## config.mk

```make
export PLATFORM = asap7
export DESIGN_NAME = load_align_flat
export DESIGN_NICKNAME = d
export VERILOG_FILES = /design/src/rtl/mem_pkg.sv /design/src/rtl/load_align_if.sv /design/src/rtl/load_lane_merge.sv /design/src/rtl/load_align.sv /design/src/flat_wrapper.sv
export SDC_FILE = /design/constraint.sdc
export NUM_CORES = 1
export LEC_CHECK = 0
export ABC_CLOCK_PERIOD_IN_PS = 270
export BUFFER_PORTS_ARGS = -buffer_cell BUFx2_ASAP7_75t_R
export CAP_MARGIN = 20
export CORE_MARGIN = 2
export CORE_UTILIZATION = 53
export CORNER = TC
export DETAILED_ROUTE_END_ITERATION = 10
export PLACE_DENSITY = 0.79
export SLEW_MARGIN = 15
export SYNTH_ARGS = -nofsm -noshare
export SYNTH_HDL_FRONTEND = slang
export SYNTH_SLANG_ARGS = --single-unit
```

## constraint.sdc

```tcl
# times in ps, capacitances in fF
create_clock -name clk -period 270 [get_ports clk]
set_clock_uncertainty 15 [all_clocks]
set_input_delay 13.5 -clock clk [delete_from_list [all_inputs] [get_ports clk]]
set_output_delay 13.5 -clock clk [all_outputs]
set_load 2 [all_outputs]
```

## src/rtl/mem_pkg.sv

```systemverilog
// Shared memory-stage definitions: access sizes, opcode ranges, lane masks
// and the split-access rule that execute and memory stages must agree on.
package mem_pkg;

    typedef enum logic [1:0] {
        WORD   = 2'd0,
        DOUBLE = 2'd1,
        BYTE   = 2'd2
    } size_t;

    localparam int OP_WORD_LO   = 3;
    localparam int OP_DOUBLE_LO = 6;
    localparam int OP_BYTE_LO   = 9;
    localparam int OP_BYTE_HI   = 11;

    localparam logic [31:0] MASK_WORD   = 32'hFFFF_FFFF;
    localparam logic [31:0] MASK_DOUBLE = 32'h0000_FFFF;
    localparam logic [31:0] MASK_BYTE   = 32'h0000_00FF;

    typedef struct packed {
        logic       valid;
        size_t      size;
        logic [1:0] off;
        logic       second;
        logic [4:0] tgt;
    } stage_t;

    function automatic logic needs_split(size_t size, logic [1:0] off);
        case (size)
            WORD:    return off != 2'd0;
            DOUBLE:  return off == 2'd3;
            default: return 1'b0;
        endcase
    endfunction

    function automatic logic [31:0] size_mask(size_t size);
        case (size)
            WORD:    return MASK_WORD;
            DOUBLE:  return MASK_DOUBLE;
            default: return MASK_BYTE;
        endcase
    endfunction

    // Load opcodes 3-5 are word, 6-8 double, 9-11 byte.
    function automatic size_t size_of_opcode(logic [3:0] op);
        if (int'(op) >= OP_BYTE_LO && int'(op) <= OP_BYTE_HI)
            return BYTE;
        else if (int'(op) >= OP_DOUBLE_LO)
            return DOUBLE;
        else if (int'(op) >= OP_WORD_LO)
            return WORD;
        else
            return WORD;
    endfunction

endpackage

```

## src/rtl/load_align_if.sv

```systemverilog
// Load request / RAM read / writeback result bundle between execute-side
// logic and the memory-stage load responder.
interface load_align_if;
    logic        req_valid;
    logic [1:0]  req_size;
    logic [1:0]  req_off;
    logic        req_second;
    logic [4:0]  req_tgt;
    logic [31:0] mem_rdata;
    logic        ld_valid;
    logic [31:0] ld_result;
    logic [4:0]  ld_tgt;
    logic        proto_err;

    modport master (
        output req_valid, req_size, req_off, req_second, req_tgt, mem_rdata,
        input  ld_valid, ld_result, ld_tgt, proto_err
    );

    modport slave (
        input  req_valid, req_size, req_off, req_second, req_tgt, mem_rdata,
        output ld_valid, ld_result, ld_tgt, proto_err
    );
endinterface

```

## src/rtl/load_lane_merge.sv

```systemverilog
// Byte-lane extraction and split-half merge for one RAM read word.
// Purely combinational; shift amounts are 6 bits so a shift of 32 clears.
module load_lane_merge
    import mem_pkg::*;
(
    input  size_t       size,
    input  logic [1:0]  off,
    input  logic [31:0] partial,
    input  logic [31:0] rdata,
    input  logic        second,
    output logic [31:0] shifted,
    output logic [31:0] result
);
    logic [5:0]  sh_dn;
    logic [5:0]  sh_up;
    logic [31:0] merged;

    always_comb begin
        sh_dn   = {1'b0, off, 3'b000};
        sh_up   = 6'd32 - sh_dn;
        shifted = rdata >> sh_dn;
        merged  = second ? (partial | (rdata << sh_up)) : shifted;
        result  = merged & size_mask(size);
    end
endmodule

```

## src/rtl/load_align.sv

```systemverilog
// Memory-stage load responder: registers the access, then aligns or merges
// the RAM read word(s) into a zero-extended result for writeback.
//
// state | meaning
// IDLE  | no split pending; next first-half access is handled fresh
// WAIT2 | first half captured in partial, waiting for the second half
module load_align
    import mem_pkg::*;
(
    input  logic         clk,
    input  logic         rst_n,
    input  logic         clk_en,
    input  logic         halt,
    input  logic         flush,
    load_align_if.slave  bus
);
    typedef enum logic {IDLE, WAIT2} state_t;

    logic        adv;
    stage_t      p_q, p_d;
    state_t      state_q, state_d;
    logic [31:0] partial_q, partial_d;
    size_t       sv_size_q, sv_size_d;
    logic [1:0]  sv_off_q, sv_off_d;
    logic [4:0]  sv_tgt_q, sv_tgt_d;

    logic        ld_valid_q, ld_valid_d;
    logic [31:0] ld_result_q, ld_result_d;
    logic [4:0]  ld_tgt_q, ld_tgt_d;
    logic        proto_q, proto_d;

    logic        m_second;
    size_t       m_size;
    logic [1:0]  m_off;
    logic [31:0] m_shifted;
    logic [31:0] m_result;

    assign adv = clk_en && !halt;

    // Size code 3 is illegal and is captured as no request.
    always_comb begin
        p_d.valid  = bus.req_valid && !flush && (bus.req_size != 2'd3);
        p_d.size   = size_t'(bus.req_size);
        p_d.off    = bus.req_off;
        p_d.second = bus.req_second;
        p_d.tgt    = bus.req_tgt;
    end

    assign m_second = (state_q == WAIT2) && p_q.second;
    assign m_size   = m_second ? sv_size_q : p_q.size;
    assign m_off    = m_second ? sv_off_q  : p_q.off;

    load_lane_merge u_merge (
        .size    (m_size),
        .off     (m_off),
        .partial (partial_q),
        .rdata   (bus.mem_rdata),
        .second  (m_second),
        .shifted (m_shifted),
        .result  (m_result)
    );

    always_comb begin
        state_d     = state_q;
        partial_d   = partial_q;
        sv_size_d   = sv_size_q;
        sv_off_d    = sv_off_q;
        sv_tgt_d    = sv_tgt_q;
        ld_valid_d  = 1'b0;
        ld_result_d = '0;
        ld_tgt_d    = '0;
        proto_d     = proto_q;

        if (p_q.valid) begin
            if (p_q.second) begin
                if (state_q == WAIT2) begin
                    ld_valid_d  = 1'b1;
                    ld_result_d = m_result;
                    ld_tgt_d    = sv_tgt_q;
                    state_d     = IDLE;
                    partial_d   = '0;
                end else begin
                    proto_d = 1'b1;
                end
            end else begin
                // An unfinished split is abandoned; the new access still runs.
                if (state_q == WAIT2) begin
                    proto_d   = 1'b1;
                    partial_d = '0;
                    state_d   = IDLE;
                end
                if (needs_split(p_q.size, p_q.off)) begin
                    partial_d = m_shifted;
                    sv_size_d = p_q.size;
                    sv_off_d  = p_q.off;
                    sv_tgt_d  = p_q.tgt;
                    state_d   = WAIT2;
                end else begin
                    ld_valid_d  = 1'b1;
                    ld_result_d = m_result;
                    ld_tgt_d    = p_q.tgt;
                end
            end
        end

        if (flush) begin
            state_d     = IDLE;
            partial_d   = '0;
            ld_valid_d  = 1'b0;
            ld_result_d = '0;
            ld_tgt_d    = '0;
            proto_d     = proto_q;
        end
    end

    always_ff @(posedge clk or negedge rst_n) begin
        if (!rst_n) begin
            p_q         <= '0;
            state_q     <= IDLE;
            partial_q   <= '0;
            sv_size_q   <= WORD;
            sv_off_q    <= '0;
            sv_tgt_q    <= '0;
            ld_valid_q  <= 1'b0;
            ld_result_q <= '0;
            ld_tgt_q    <= '0;
            proto_q     <= 1'b0;
        end else if (adv) begin
            p_q         <= p_d;
            state_q     <= state_d;
            partial_q   <= partial_d;
            sv_size_q   <= sv_size_d;
            sv_off_q    <= sv_off_d;
            sv_tgt_q    <= sv_tgt_d;
            ld_valid_q  <= ld_valid_d;
            ld_result_q <= ld_result_d;
            ld_tgt_q    <= ld_tgt_d;
            proto_q     <= proto_d;
        end
    end

    assign bus.ld_valid  = ld_valid_q;
    assign bus.ld_result = ld_result_q;
    assign bus.ld_tgt    = ld_tgt_q;
    assign bus.proto_err = proto_q;
endmodule

```

## src/flat_wrapper.sv

```systemverilog
// flat-port wrapper written by rule: the top's interface ports become plain ports
module load_align_flat import mem_pkg::*;
  (clk, rst_n, clk_en, halt, flush, bus_req_valid, bus_req_size, bus_req_off, bus_req_second, bus_req_tgt, bus_mem_rdata, bus_ld_valid, bus_ld_result, bus_ld_tgt, bus_proto_err);
  load_align_if bus_i ();
  input  logic clk;
  input  logic rst_n;
  input  logic clk_en;
  input  logic halt;
  input  logic flush;
  input wire logic [$bits(bus_i.req_valid)-1:0] bus_req_valid;
  input wire logic [$bits(bus_i.req_size)-1:0] bus_req_size;
  input wire logic [$bits(bus_i.req_off)-1:0] bus_req_off;
  input wire logic [$bits(bus_i.req_second)-1:0] bus_req_second;
  input wire logic [$bits(bus_i.req_tgt)-1:0] bus_req_tgt;
  input wire logic [$bits(bus_i.mem_rdata)-1:0] bus_mem_rdata;
  output wire logic [$bits(bus_i.ld_valid)-1:0] bus_ld_valid;
  output wire logic [$bits(bus_i.ld_result)-1:0] bus_ld_result;
  output wire logic [$bits(bus_i.ld_tgt)-1:0] bus_ld_tgt;
  output wire logic [$bits(bus_i.proto_err)-1:0] bus_proto_err;
  assign bus_i.req_valid = bus_req_valid;
  assign bus_i.req_size = bus_req_size;
  assign bus_i.req_off = bus_req_off;
  assign bus_i.req_second = bus_req_second;
  assign bus_i.req_tgt = bus_req_tgt;
  assign bus_i.mem_rdata = bus_mem_rdata;
  assign bus_ld_valid = bus_i.ld_valid;
  assign bus_ld_result = bus_i.ld_result;
  assign bus_ld_tgt = bus_i.ld_tgt;
  assign bus_proto_err = bus_i.proto_err;
  load_align u_core (.clk(clk), .rst_n(rst_n), .clk_en(clk_en), .halt(halt), .flush(flush), .bus(bus_i));
endmodule
```

==> summary.txt, run 1 <==
Clock tree
  • Clock Pin Slew Worst Setup and Hold Paths: 29 ps
  • CTS Buf Count: 9
  • Clock latency at the later pin of the worst-skew pair: between 60 and 70 ps
  • CTS sink cnt: 92
  • Clock buffer depth: 2
  • CTS tree: done
  • Max H-tree Level: 3
  • Root buf cell: BUFx4

Synthesis
  • Register bit total from synthesis: 92
  • Sequential area share after synthesis: ~44%
  • Synth top area share: 44.0%
  • Fraction of registers with async set/reset: 100%
  • Post-synth top area cell: DFFASRHQNx1
  • Post-synth top cells: 92 x DFFASRHQNx1, 78 x AO21x1, 76 x INVx1, 41 x OA211x2, 34 x AND2x2
  • Area contributors post-synth: DFFASRHQNx1 44%, AO21x1 8.6%, OA211x2 6.0%
  • Syn Inst Count: roughly 550
  • Most frequent cell after synthesis: DFFASRHQNx1
  • Top_reg_cell synth: DFFASRHQNx1
  • YS warnings: 1
  • Post-synthesis cell type count: 30
  • Synth Cell Area: 79.2 sq um
  • Avg Inst Size Synth: around 0.14 sq um

Detailed routing
  • Initial drt markers: 337
  • Routed wire length per instance: 2.35 microns
  • Routed wl M4: 394 microns
  • DR vias: 7384
  • DRC: 0
  • ANT nets after route: 0
  • WL M2: 666 microns
  • Drt first pass iters: 7
  • Via density: 7.53
  • WL final: ~2.3 mm
  • M3 wire length: 1.15 mm

Timing
  • Post-layout min period: slightly above 300 ps
  • Setup Viol. Count Final: 75
  • Max-slew violations: 0
  • TNS Setup: -1808 ps
  • Setup WS post-layout: -38.0 ps
  • Hold_ws: a little under 4 ps
  • RSZ-0062 raised after global routing: yes
  • Worst Tran Pin Value: 149 ps
  • Fmax achieved: 3.25 GHz
  • Slew HR: 53.5%
  • Crit share post-route: 114%
  • Hold Vio Cnt, Final: 0

Hold path
  • Hold Path Origin: bus_mem_rdata[27]
  • Type of the most critical hold path: in2reg
  • Worst hold path endpoint: u_core.bus.ld_result[11]
  • Hold path depth: 4

Global routing
  • Wire length of the first global-routing pass: 3.54 mm
  • Total grt overflow: 0
  • Gr usage total: 10.4%
  • Largest net degree at the start of global routing: 35
  • Vias in the first global route: approximately 6.7k

Placement
  • DP Cell Count: 840
  • Area after DPL: between 90 and 100 sq um
  • HPWL after DPL: 1.60 mm
  • # port buffers: 86
  • Placer Congestion: 0.614

Cells and area
  • Filler cell count: ~640
  • Diode count: 0
  • Share of layout cells above drive strength 1: 49.0%
  • Final nets: ~940
  • P&R area growth vs syn: 37.1%
  • Reg area: 34.9 sq um
  • Area of the multi-input gates: a little under 40 sq um
  • Layout Cells excl Fill: 980
  • Cell area after layout: 109 sq um

Worst setup path
  • Reg2Reg Depth: 7
  • Worst r2r src: u_core.state_q
  • R2r endpoint: u_core.bus.ld_result[2]
  • Crit path max fanout: 17
  • Critical Path Sink Type: flop
  • Arrival @ worst endpoint: 353 ps
  • CP required: 315 ps
  • Flop2flop setup slack: -38 ps
  • Startpoint type of the worst setup path: flop
  • Crit Path Category: reg2reg

Floorplanning
  • Die Span Y: 16.2 microns
  • Rows: 44
  • Die area: about 260 sq um
  • Die width: 16.2 microns
  • I/O pin count: 87
  • Core area: 144 sq um
  • Starting Density: roughly 55%

Outcome
  • Status: finished with violations
  • Failing checks: negative setup slack

Power and ir drop
  • Cell area power density: 8950 nW/um^2
  • Leakage power: 89.1 nW
  • Max VDD drop: approximately 3.2 mV

Flow run
  • Max-cap viol count: 0
==> through the flow <==
| step | setup slack [ps] | total power (W) | utilization (%) |
|---|---|---|---|
| after floorplan | -30.8 | 0.000585 | - |
| after global placement | -29.7 | 0.000680 | 66.3 |
| after detailed placement | -36.8 | 0.000685 | 66.3 |
| after CTS | -31.0 | 0.000957 | 74.7 |
| after global routing | -44.4 | 0.000996 | 75.2 |
| final | -38.0 | 0.000972 | 75.2 |
==> worst max-delay path, cell delays in order, from the launching register on <==
cell and delay, ps:
DFFASRHQNx1 73, BUFx3 27, OAI21x1 22, OAI21x1 30, BUFx6f 33, AO21x1 29
OA21x2 27, AO222x2 41
==> repair_timing <==
item	4_1_cts	5_1_grt
gates cloned	11	0
hold buffers	102	3
pin swaps	40	5
resized for setup	35	15
endpoints found under the hold margin	109	3
setup buffers	11	0
endpoints found under the setup margin	74	78
==> how the worst max path moves through the flow <==
| stage | to | from | depth (start not counted) | slack (ps) |
|---|---|---|---|---|
| final | u_core.bus.ld_result[2] | u_core.state_q | 7 | -38 |
| after global routing | u_core.bus.ld_result[3] | u_core.state_q | 7 | -44 |
| after CTS | u_core.bus.ld_result[2] | u_core.state_q | 7 | -31 |
| after detailed placement | u_core.bus.ld_result[29] | u_core.state_q | 7 | -37 |
| after global placement | u_core.bus.ld_result[5] | u_core.p_q[6] | 6 | -30 |
| after floorplan | u_core.partial_q[15] | u_core.state_q | 7 | -31 |
==> kinds of logic (layout without fill, tap and decap cells) <==
group	after synthesis	after routing	synth area share [%]
AOI/OAI and AO/OA	254	256	37.6
xor gates and xnor gates	3	3	0.607
buffers and inverters	117	367	8.52
DFF	92	92	44.0
other	1	92	0.0552
and+or+nand+nor	81	82	9.16
==> registers in the layout (all words and copies together) (netlist names) <==
register	cells
u_core.bus.ld_result	32
u_core.bus.ld_tgt	5
u_core.bus.ld_valid	1
u_core.bus.proto_err	1
u_core.p_q	11
u_core.partial_q	32
u_core.state_q	1
u_core.sv_off_q	2
u_core.sv_size_q	2
u_core.sv_tgt_q	5
==> metal layers <==
metal	part of all wire, %	global-route usage [%]
M6	0.13	0
M5	4.0	3.01
M2	29	22.4
M4	17	3.65
M7	0	0.0217
M3	50	21.6
==> cell usage in the layout, fill, tap and decap left out, drive strengths merged <==
master,synthesis,routed
BUF,41,288
DFFASRHQN,92,92
TIEHI,1,92
INV,76,79
AO21,79,79
OA211,41,42
AND2,35,36
AO32,32,32
AO22,22,22
OA21,21,21
NAND2,19,19
AO221,16,16
AO222,13,13
NOR2,11,11
AO211,8,8
OAI21,6,7
AOI21,7,7
AND3,7,7
OAI22,6,6
AND4,4,4
XOR2,3,3
OA22,3,3
OR2,3,3
OR3,2,2
==> where the power goes <==
part	internal [W]	total (W)	leakage (nW)	switching, W
clock network	0.0000966	0.000230	1.97	0.000134
registers	0.000297	0.000325	13.8	0.0000281
logic	0.000212	0.000416	73.4	0.000204
total	0.000606	0.000972	89.1	0.000366
==> cell type report <==
class | instances | area share, %
inverter | 76 | 3.06
tie | 92 | 3.71
clock buffer | 12 | 1.26
timing repair buffer | 276 | 21.1
multi-input combinational | 341 | 36.2
sequential | 92 | 32.1
clock inverter | 3 | 0.228
tap | 88 | 2.36
(Power assumes the default switching activity.)
==> run 2: changes to the inputs <==
--- a/config.mk
+++ b/config.mk
@@ -5,6 +5,7 @@
 export SDC_FILE = /design/constraint.sdc
 export NUM_CORES = 1
 export LEC_CHECK = 0
+export ABC_AREA = 1
 export ABC_CLOCK_PERIOD_IN_PS = 270
 export BUFFER_PORTS_ARGS = -buffer_cell BUFx2_ASAP7_75t_R
 export CAP_MARGIN = 20
@@ -12,7 +13,7 @@
 export CORE_UTILIZATION = 53
 export CORNER = TC
 export DETAILED_ROUTE_END_ITERATION = 10
-export PLACE_DENSITY = 0.79
+export PLACE_DENSITY = 0.78
 export SLEW_MARGIN = 15
 export SYNTH_ARGS = -nofsm -noshare
 export SYNTH_HDL_FRONTEND = slang
==> run 2 against run 1 <==
Effect of this change: the flow still finishes with violations (negative setup slack); via count rose by 1.1%; non-clock buffer count up 19; maximum frequency fell by 1.6%; worst hold slack got worse by 2.4 ps; largest cell class unchanged; register-to-register slack worse by 5 ps; die area grew 7.4%; final cell count grew 13%; sequential share of layout area is 3.7 points lower.
==> summary.txt, run 2 <==
Placement
  • # port buffers: 86
  • Placer Congestion: 0.576
  • Area after DPL: roughly 110 sq um
  • Pre-CTS setup slack: -49.3 ps
  • HPWL after DPL: 1.56 mm

Cells and area
  • Reg area: 34.9 sq um
  • Core Util, Final: 77.6%
  • P&R area growth vs syn: 41.1%
  • Diode count: 0
  • Commonest non-fill, non-tap cells in the layout: 196 x BUFx2, 104 x OAI21x1, 94 x INVx1
  • Area of the multi-input gates: around 48 sq um
  • Most common cell after layout, fill and taps aside: BUFx2
  • Final nets: roughly 1.1k
  • Filler cell count: 654
  • Share of layout cells above drive strength 1: 40.1%
  • Cell area after layout: 123 sq um

Detailed routing
  • Initial drt markers: 132
  • Via density: 6.71
  • DRC: 0
  • Routed wl M4: 275 microns
  • M3 wire length: 1.25 mm
  • Routed wire length per instance: 2.12 microns
  • ANT nets after route: 0
  • WL final: about 2.4 mm
  • Drt first pass iters: 5
  • Top sig layer: M7
  • DR vias: 7465
  • WL M2: 729 microns

Synthesis
  • Avg Inst Size Synth: 0.133 sq um
  • Post-synthesis cell type count: 30
  • YS warnings: 1
  • Synth Cell Area: 87.0 sq um
  • Synth top area share: 40.1%
  • Syn Inst Count: 655
  • Most frequent cell after synthesis: OAI21x1
  • Top_reg_cell synth: DFFASRHQNx1
  • Post-synth top area cell: DFFASRHQNx1
  • Register bit total from synthesis: between 90 and 100
  • Post-synth top cells: 104 x OAI21x1, 94 x INVx1, 92 x DFFASRHQNx1, 77 x NAND2x1, 71 x NOR2x1
  • Sequential area share after synthesis: 40.1%
  • Fraction of registers with async set/reset: between 90% and 100%
  • Area contributors post-synth: DFFASRHQNx1 40%, OAI21x1 14%, NAND2x1 7.7%

Floorplanning
  • Core area: around 160 sq um
  • Starting Density: 55.0%
  • Die area: 283 sq um
  • Die Span Y: 16.8 microns
  • Die width: 16.8 microns
  • I/O pin count: 87
  • Rows: 46

Global routing
  • Wire length of the first global-routing pass: approximately 3.7 mm
  • Vias in the first global route: between 7k and 8k
  • Largest net degree at the start of global routing: 36
  • Total grt overflow: 0
  • Gr usage total: 10.1%

Timing
  • Crit share post-route: 116%
  • Post-layout min period: ~310 ps
  • Max-slew violations: 0
  • Setup WS post-layout: -43.2 ps
  • Hold Vio Cnt, Final: 0
  • Hold_ws: 1.53 ps
  • Slew HR: between 40% and 50%
  • Setup Viol. Count Final: 74
  • Fmax achieved: 3.19 GHz
  • RSZ-0062 raised after global routing: yes
  • Worst Tran Pin Value: between 150 and 200 ps

Flow run
  • Max-cap viol count: 0

Clock tree
  • Clock buffer depth: 2
  • CTS sink cnt: slightly above 90
  • CTS tree: done
  • Max H-tree Level: 3
  • Clock Pin Slew Worst Setup and Hold Paths: 32 ps
  • Root buf cell: BUFx4
  • CTS Buf Count: 9
  • Clock latency at the later pin of the worst-skew pair: 69 ps

Power and ir drop
  • Leakage power: between 100 and 150 nW
  • Max VDD drop: 3.26 mV
  • Cell area power density: 8500 nW/um^2

Hold path
  • Type of the most critical hold path: in2reg
  • Hold path depth: 6

Worst setup path
  • Arrival @ worst endpoint: 348 ps
  • CP required: about 300 ps
  • Reg2Reg Depth: 10
  • Critical Path Sink Type: flop
  • Startpoint type of the worst setup path: flop
  • Crit path max fanout: 7
  • Crit Path Category: reg2reg

Outcome
  • Status: finished with violations
  • Failing checks: negative setup slack
run 2: cell count changes after synthesis, moves of 16 or more:
cell     previous run  this run
OAI21x1             6       104
NOR2x1             11        71
NAND2x1            18        77
AOI21x1             7        50
AO21x1             78        36
OA211x2            41         0
AO32x1             32         1
INVx1              76        94
AND2x2             34        18
AO221x1            16         0
run 2: power breakdown:
group          switching [W]  internal (W)  total (W)
logic               0.000256      0.000227   0.000483
registers          0.0000248      0.000293   0.000317
clock network       0.000156     0.0000884   0.000244
total               0.000437      0.000608    0.00104
run 2: kinds of logic (layout without fill, tap and decap cells):
group	after synthesis	in the layout	synth area share (%)
buffers and inverters	137	411	9.40
AND/OR/NAND/NOR	206	206	21.9
XOR/XNOR	1	1	0.184
flip-flops	92	92	40.1
AO/OA/AOI/OAI	218	218	28.4
other	1	92	0.0503
run 2: repair_timing:
action	4_1_cts	5_1_grt
hold endpoints to repair	123	2
pin swaps	35	23
setup buffers	16	3
cloned	8	0
hold buffers	109	2
endpoints found under the setup margin	74	79
resized for setup	76	28
run 2: routing by layer:
metal  vias up  global-route usage (%)
M7           -                       0
M6           4                       0
M5           5                    2.67
M4          91                    2.68
M3         577                    22.3
M2        4061                    20.8
M1        2727                       -
run 2: final timing paths:
check                                    start                       end  slack (ps)
max                             u_core.state_q  u_core.bus.ld_result[22]         -43
min                          bus_mem_rdata[29]  u_core.bus.ld_result[29]           2
max reg2reg                     u_core.state_q  u_core.bus.ld_result[22]         -43
min reg2reg                u_core.partial_q[4]       u_core.partial_q[4]          41
max in group asynchronous                rst_n  u_core.bus.ld_result[24]         187
min in group asynchronous                rst_n       u_core.partial_q[4]           5
run 2: critical path, cell delays in order, from the launching register on:
cell and delay (ps):
DFFASRHQNx1 78, BUFx3 30, BUFx6f 18, NOR2x2 18, NAND2x2 17, BUFx6f 25, AOI21x1 21, NOR2x1 23
NOR2x1 17, AOI21x1 12, OAI21x1 16
run 2: per-stage QoR:
stage | power, W | std cells | TNS, ps
2_1_floorplan | 0.000607 | 746 | -2436
3_3_place_gp | 0.000696 | 960 | -2216
3_5_place_dp | 0.000701 | 960 | -2394
4_1_cts | 0.00102 | 1108 | -1837
5_1_grt | 0.00107 | 1112 | -2955
6_report | 0.00104 | 1112 | -2528
run 2: area by class of cell:
type	instances	area share, %
Tap cell	92	2.18
Clock buffer	10	0.914
Sequential cell	92	28.4
Multi-Input combinational cell	425	38.7
Inverter	100	3.72
Timing Repair Buffer	295	22.3
Clock inverter	6	0.463
Tie cell	92	3.28
==> run 3: changes to the inputs <==
--- a/config.mk
+++ b/config.mk
@@ -13,8 +13,9 @@
 export CORE_UTILIZATION = 53
 export CORNER = TC
 export DETAILED_ROUTE_END_ITERATION = 10
+export MAX_ROUTING_LAYER = M5
 export PLACE_DENSITY = 0.78
-export SLEW_MARGIN = 15
+export SLEW_MARGIN = 20
 export SYNTH_ARGS = -nofsm -noshare
 export SYNTH_HDL_FRONTEND = slang
 export SYNTH_SLANG_ARGS = --single-unit
==> run 3 against run 2 <==
Effect of this change: the flow still finishes with violations (negative setup slack); critical path type unchanged; largest cell class unchanged; first-iteration DRC count increased by 33%; clock-buffer cell count increased by 1; global-route usage grew 3.0 points; largest power group unchanged; critical endpoint is now u_core.bus.ld_result[3].
==> summary.txt, run 3 (same netlist as run 2, synthesis figures left out) <==
Hold path
  • Hold path depth: 6
  • Hold Path Origin: bus_mem_rdata[0]
  • Worst hold path endpoint: u_core.bus.ld_result[8]
  • Type of the most critical hold path: in2reg

Detailed routing
  • Routed wire length per instance: 2.14 microns
  • WL final: roughly 2.4 mm
  • DRC: 0
  • DR vias: 7408
  • Initial drt markers: 175
  • WL M2: 731 microns
  • Routed wl M4: 283 microns
  • Drt first pass iters: 4
  • ANT nets after route: 0
  • Via density: 6.68
  • M3 wire length: 1.26 mm

Clock tree
  • CTS tree: done
  • Clock latency at the later pin of the worst-skew pair: 68 ps
  • CTS Buf Count: 9
  • Root buf cell: BUFx4
  • Max H-tree Level: 3
  • CTS sink cnt: 92
  • Clock buffer depth: 2
  • Clock Pin Slew Worst Setup and Hold Paths: 29 ps

Worst setup path
  • Critical Path Sink Type: flop
  • R2r endpoint: u_core.bus.ld_result[3]
  • Reg2Reg Depth: 10
  • Worst r2r src: u_core.state_q
  • Crit path max fanout: 8
  • Crit Path Category: reg2reg
  • Startpoint type of the worst setup path: flop
  • Flop2flop setup slack: -47 ps
  • CP required: 304 ps
  • Arrival @ worst endpoint: 351 ps

Floorplanning
  • Die width: 16.8 microns
  • Core area: 158 sq um
  • Die Span Y: ~17 microns
  • Starting Density: roughly 55%
  • I/O pin count: 87
  • Rows: 46
  • Die area: about 280 sq um

Power and ir drop
  • Leakage power: 101 nW
  • P_int: 0.000602 W
  • Power share of the sequential group: 30.9%
  • Max VDD drop: around 3.9 mV
  • Switch share: 41.6%
  • Clock Power Share: 22.8%
  • Combinational share of power: 46.3%
  • Total Power: ~0.0010 W
  • Cell area power density: between 8000 and 9000 nW/um^2
  • Psw: 0.000429 W

Cells and area
  • Core Util, Final: 76.5%
  • Final nets: 1060
  • P&R area growth vs syn: 39.1%
  • Most common cell after layout, fill and taps aside: BUFx2
  • Share of layout cells above drive strength 1: 39.5%
  • Diode count: 0
  • Layout Cells excl Fill: roughly 1.1k
  • Commonest non-fill, non-tap cells in the layout: 193 x BUFx2, 104 x OAI21x1, 94 x INVx1

Global routing
  • Wire length of the first global-routing pass: roughly 3.6 mm
  • Vias in the first global route: around 7k
  • Largest net degree at the start of global routing: 36
  • Total grt overflow: 0
  • Gr usage total: 13.1%

Timing
  • Crit share post-route: 117%
  • Slew HR: 52.1%
  • Setup Viol. Count Final: 74
  • Hold Vio Cnt, Final: 0
  • Max-slew violations: 0
  • Post-layout min period: 317 ps
  • RSZ-0062 raised after global routing: yes
  • TNS Setup: -2468 ps
  • Setup WS post-layout: -46.9 ps
  • Worst Tran Pin Value: 153 ps
  • Fmax achieved: 3.16 GHz

Placement
  • HPWL after DPL: about 1.6 mm
  • # port buffers: 86
  • DP Cell Count: 959
  • Placer Congestion: 0.639

Flow run
  • Max-cap viol count: 0

Outcome
  • Failing checks: negative setup slack
  • Status: finished with violations
==> run 3: changes by cell type in the layout (fill, tap and decap cells not counted), sizes merged <==
cell,change
BUF,-3
==> run 3: through the flow <==
stage,worst slack (ps),hold slack (ps),area [sq um]
finish,-46.9,1.60,121
global route,-55.8,0.362,121
CTS,-40.2,0.0552,119
detailed placement,-50.6,17.4,105
global placement,-46.1,16.3,105
floorplan,-49.9,-22.7,92.9
==> run 3: how the worst max path moves through the flow <==
stage	start	to
floorplan	u_core.state_q	u_core.bus.ld_result[4]
global placement	u_core.p_q[5]	u_core.partial_q[19]
detailed placement	u_core.p_q[5]	u_core.partial_q[19]
CTS	u_core.state_q	u_core.bus.ld_result[3]
global route	u_core.state_q	u_core.bus.ld_result[6]
finish	u_core.state_q	u_core.bus.ld_result[3]
==> run 3: timing repair <==
| action | in CTS | in global routing |
|---|---|---|
| setup endpoints to repair | 74 | 74 |
| setup buffers | 12 | 8 |
| endpoints found under the hold margin | 151 | 3 |
| cloned | 6 | 1 |
| resized for setup | 64 | 16 |
| pin swaps | 19 | 24 |
| hold buffers | 104 | 3 |
==> run 3: routing by layer <==
metal	part of all wire [%]	vias to the layer above	track usage, %
M1	-	2722	-
M2	31	4001	21.2
M3	53	603	21.8
M4	12	82	2.61
M5	4.2	0	2.96
M6	0	0	-
M7	0	-	-
==> run 3: area by class of cell <==
type | count | area, sq um
Clock buffer | 11 | 1.20
Multi-Input combinational cell | 425 | 46.8
Tap cell | 92 | 2.68
Fill cell | 696 | 37.3
Timing Repair Buffer | 291 | 26.4
Sequential cell | 92 | 34.9
Clock inverter | 5 | 0.423
Inverter | 100 | 4.61
Timing Repair inverter | 1 | 0.0875
Tie cell | 92 | 4.02
==> run 3: power groups by stage <==
stage                     Combinational (W)  Clock [W]  Sequential, W
after CTS                          0.000452   0.000233       0.000315
after global routing               0.000494   0.000249       0.000320
after detailed placement           0.000379          0       0.000324
after global placement             0.000374          0       0.000323
final                              0.000477   0.000235       0.000319
after floorplan                    0.000286          0       0.000322
==> run 3: worst max-delay path: stages (launching register included) <==
cell	delay, ps
DFFASRHQNx1	77
BUFx6f	29
OAI21x1	19
OAI21x1	21
BUFx6f	28
BUFx6f	24
NAND2x1	13
OAI21x1	17
OAI21x1	21
AOI21x1	15
OAI21x1	15
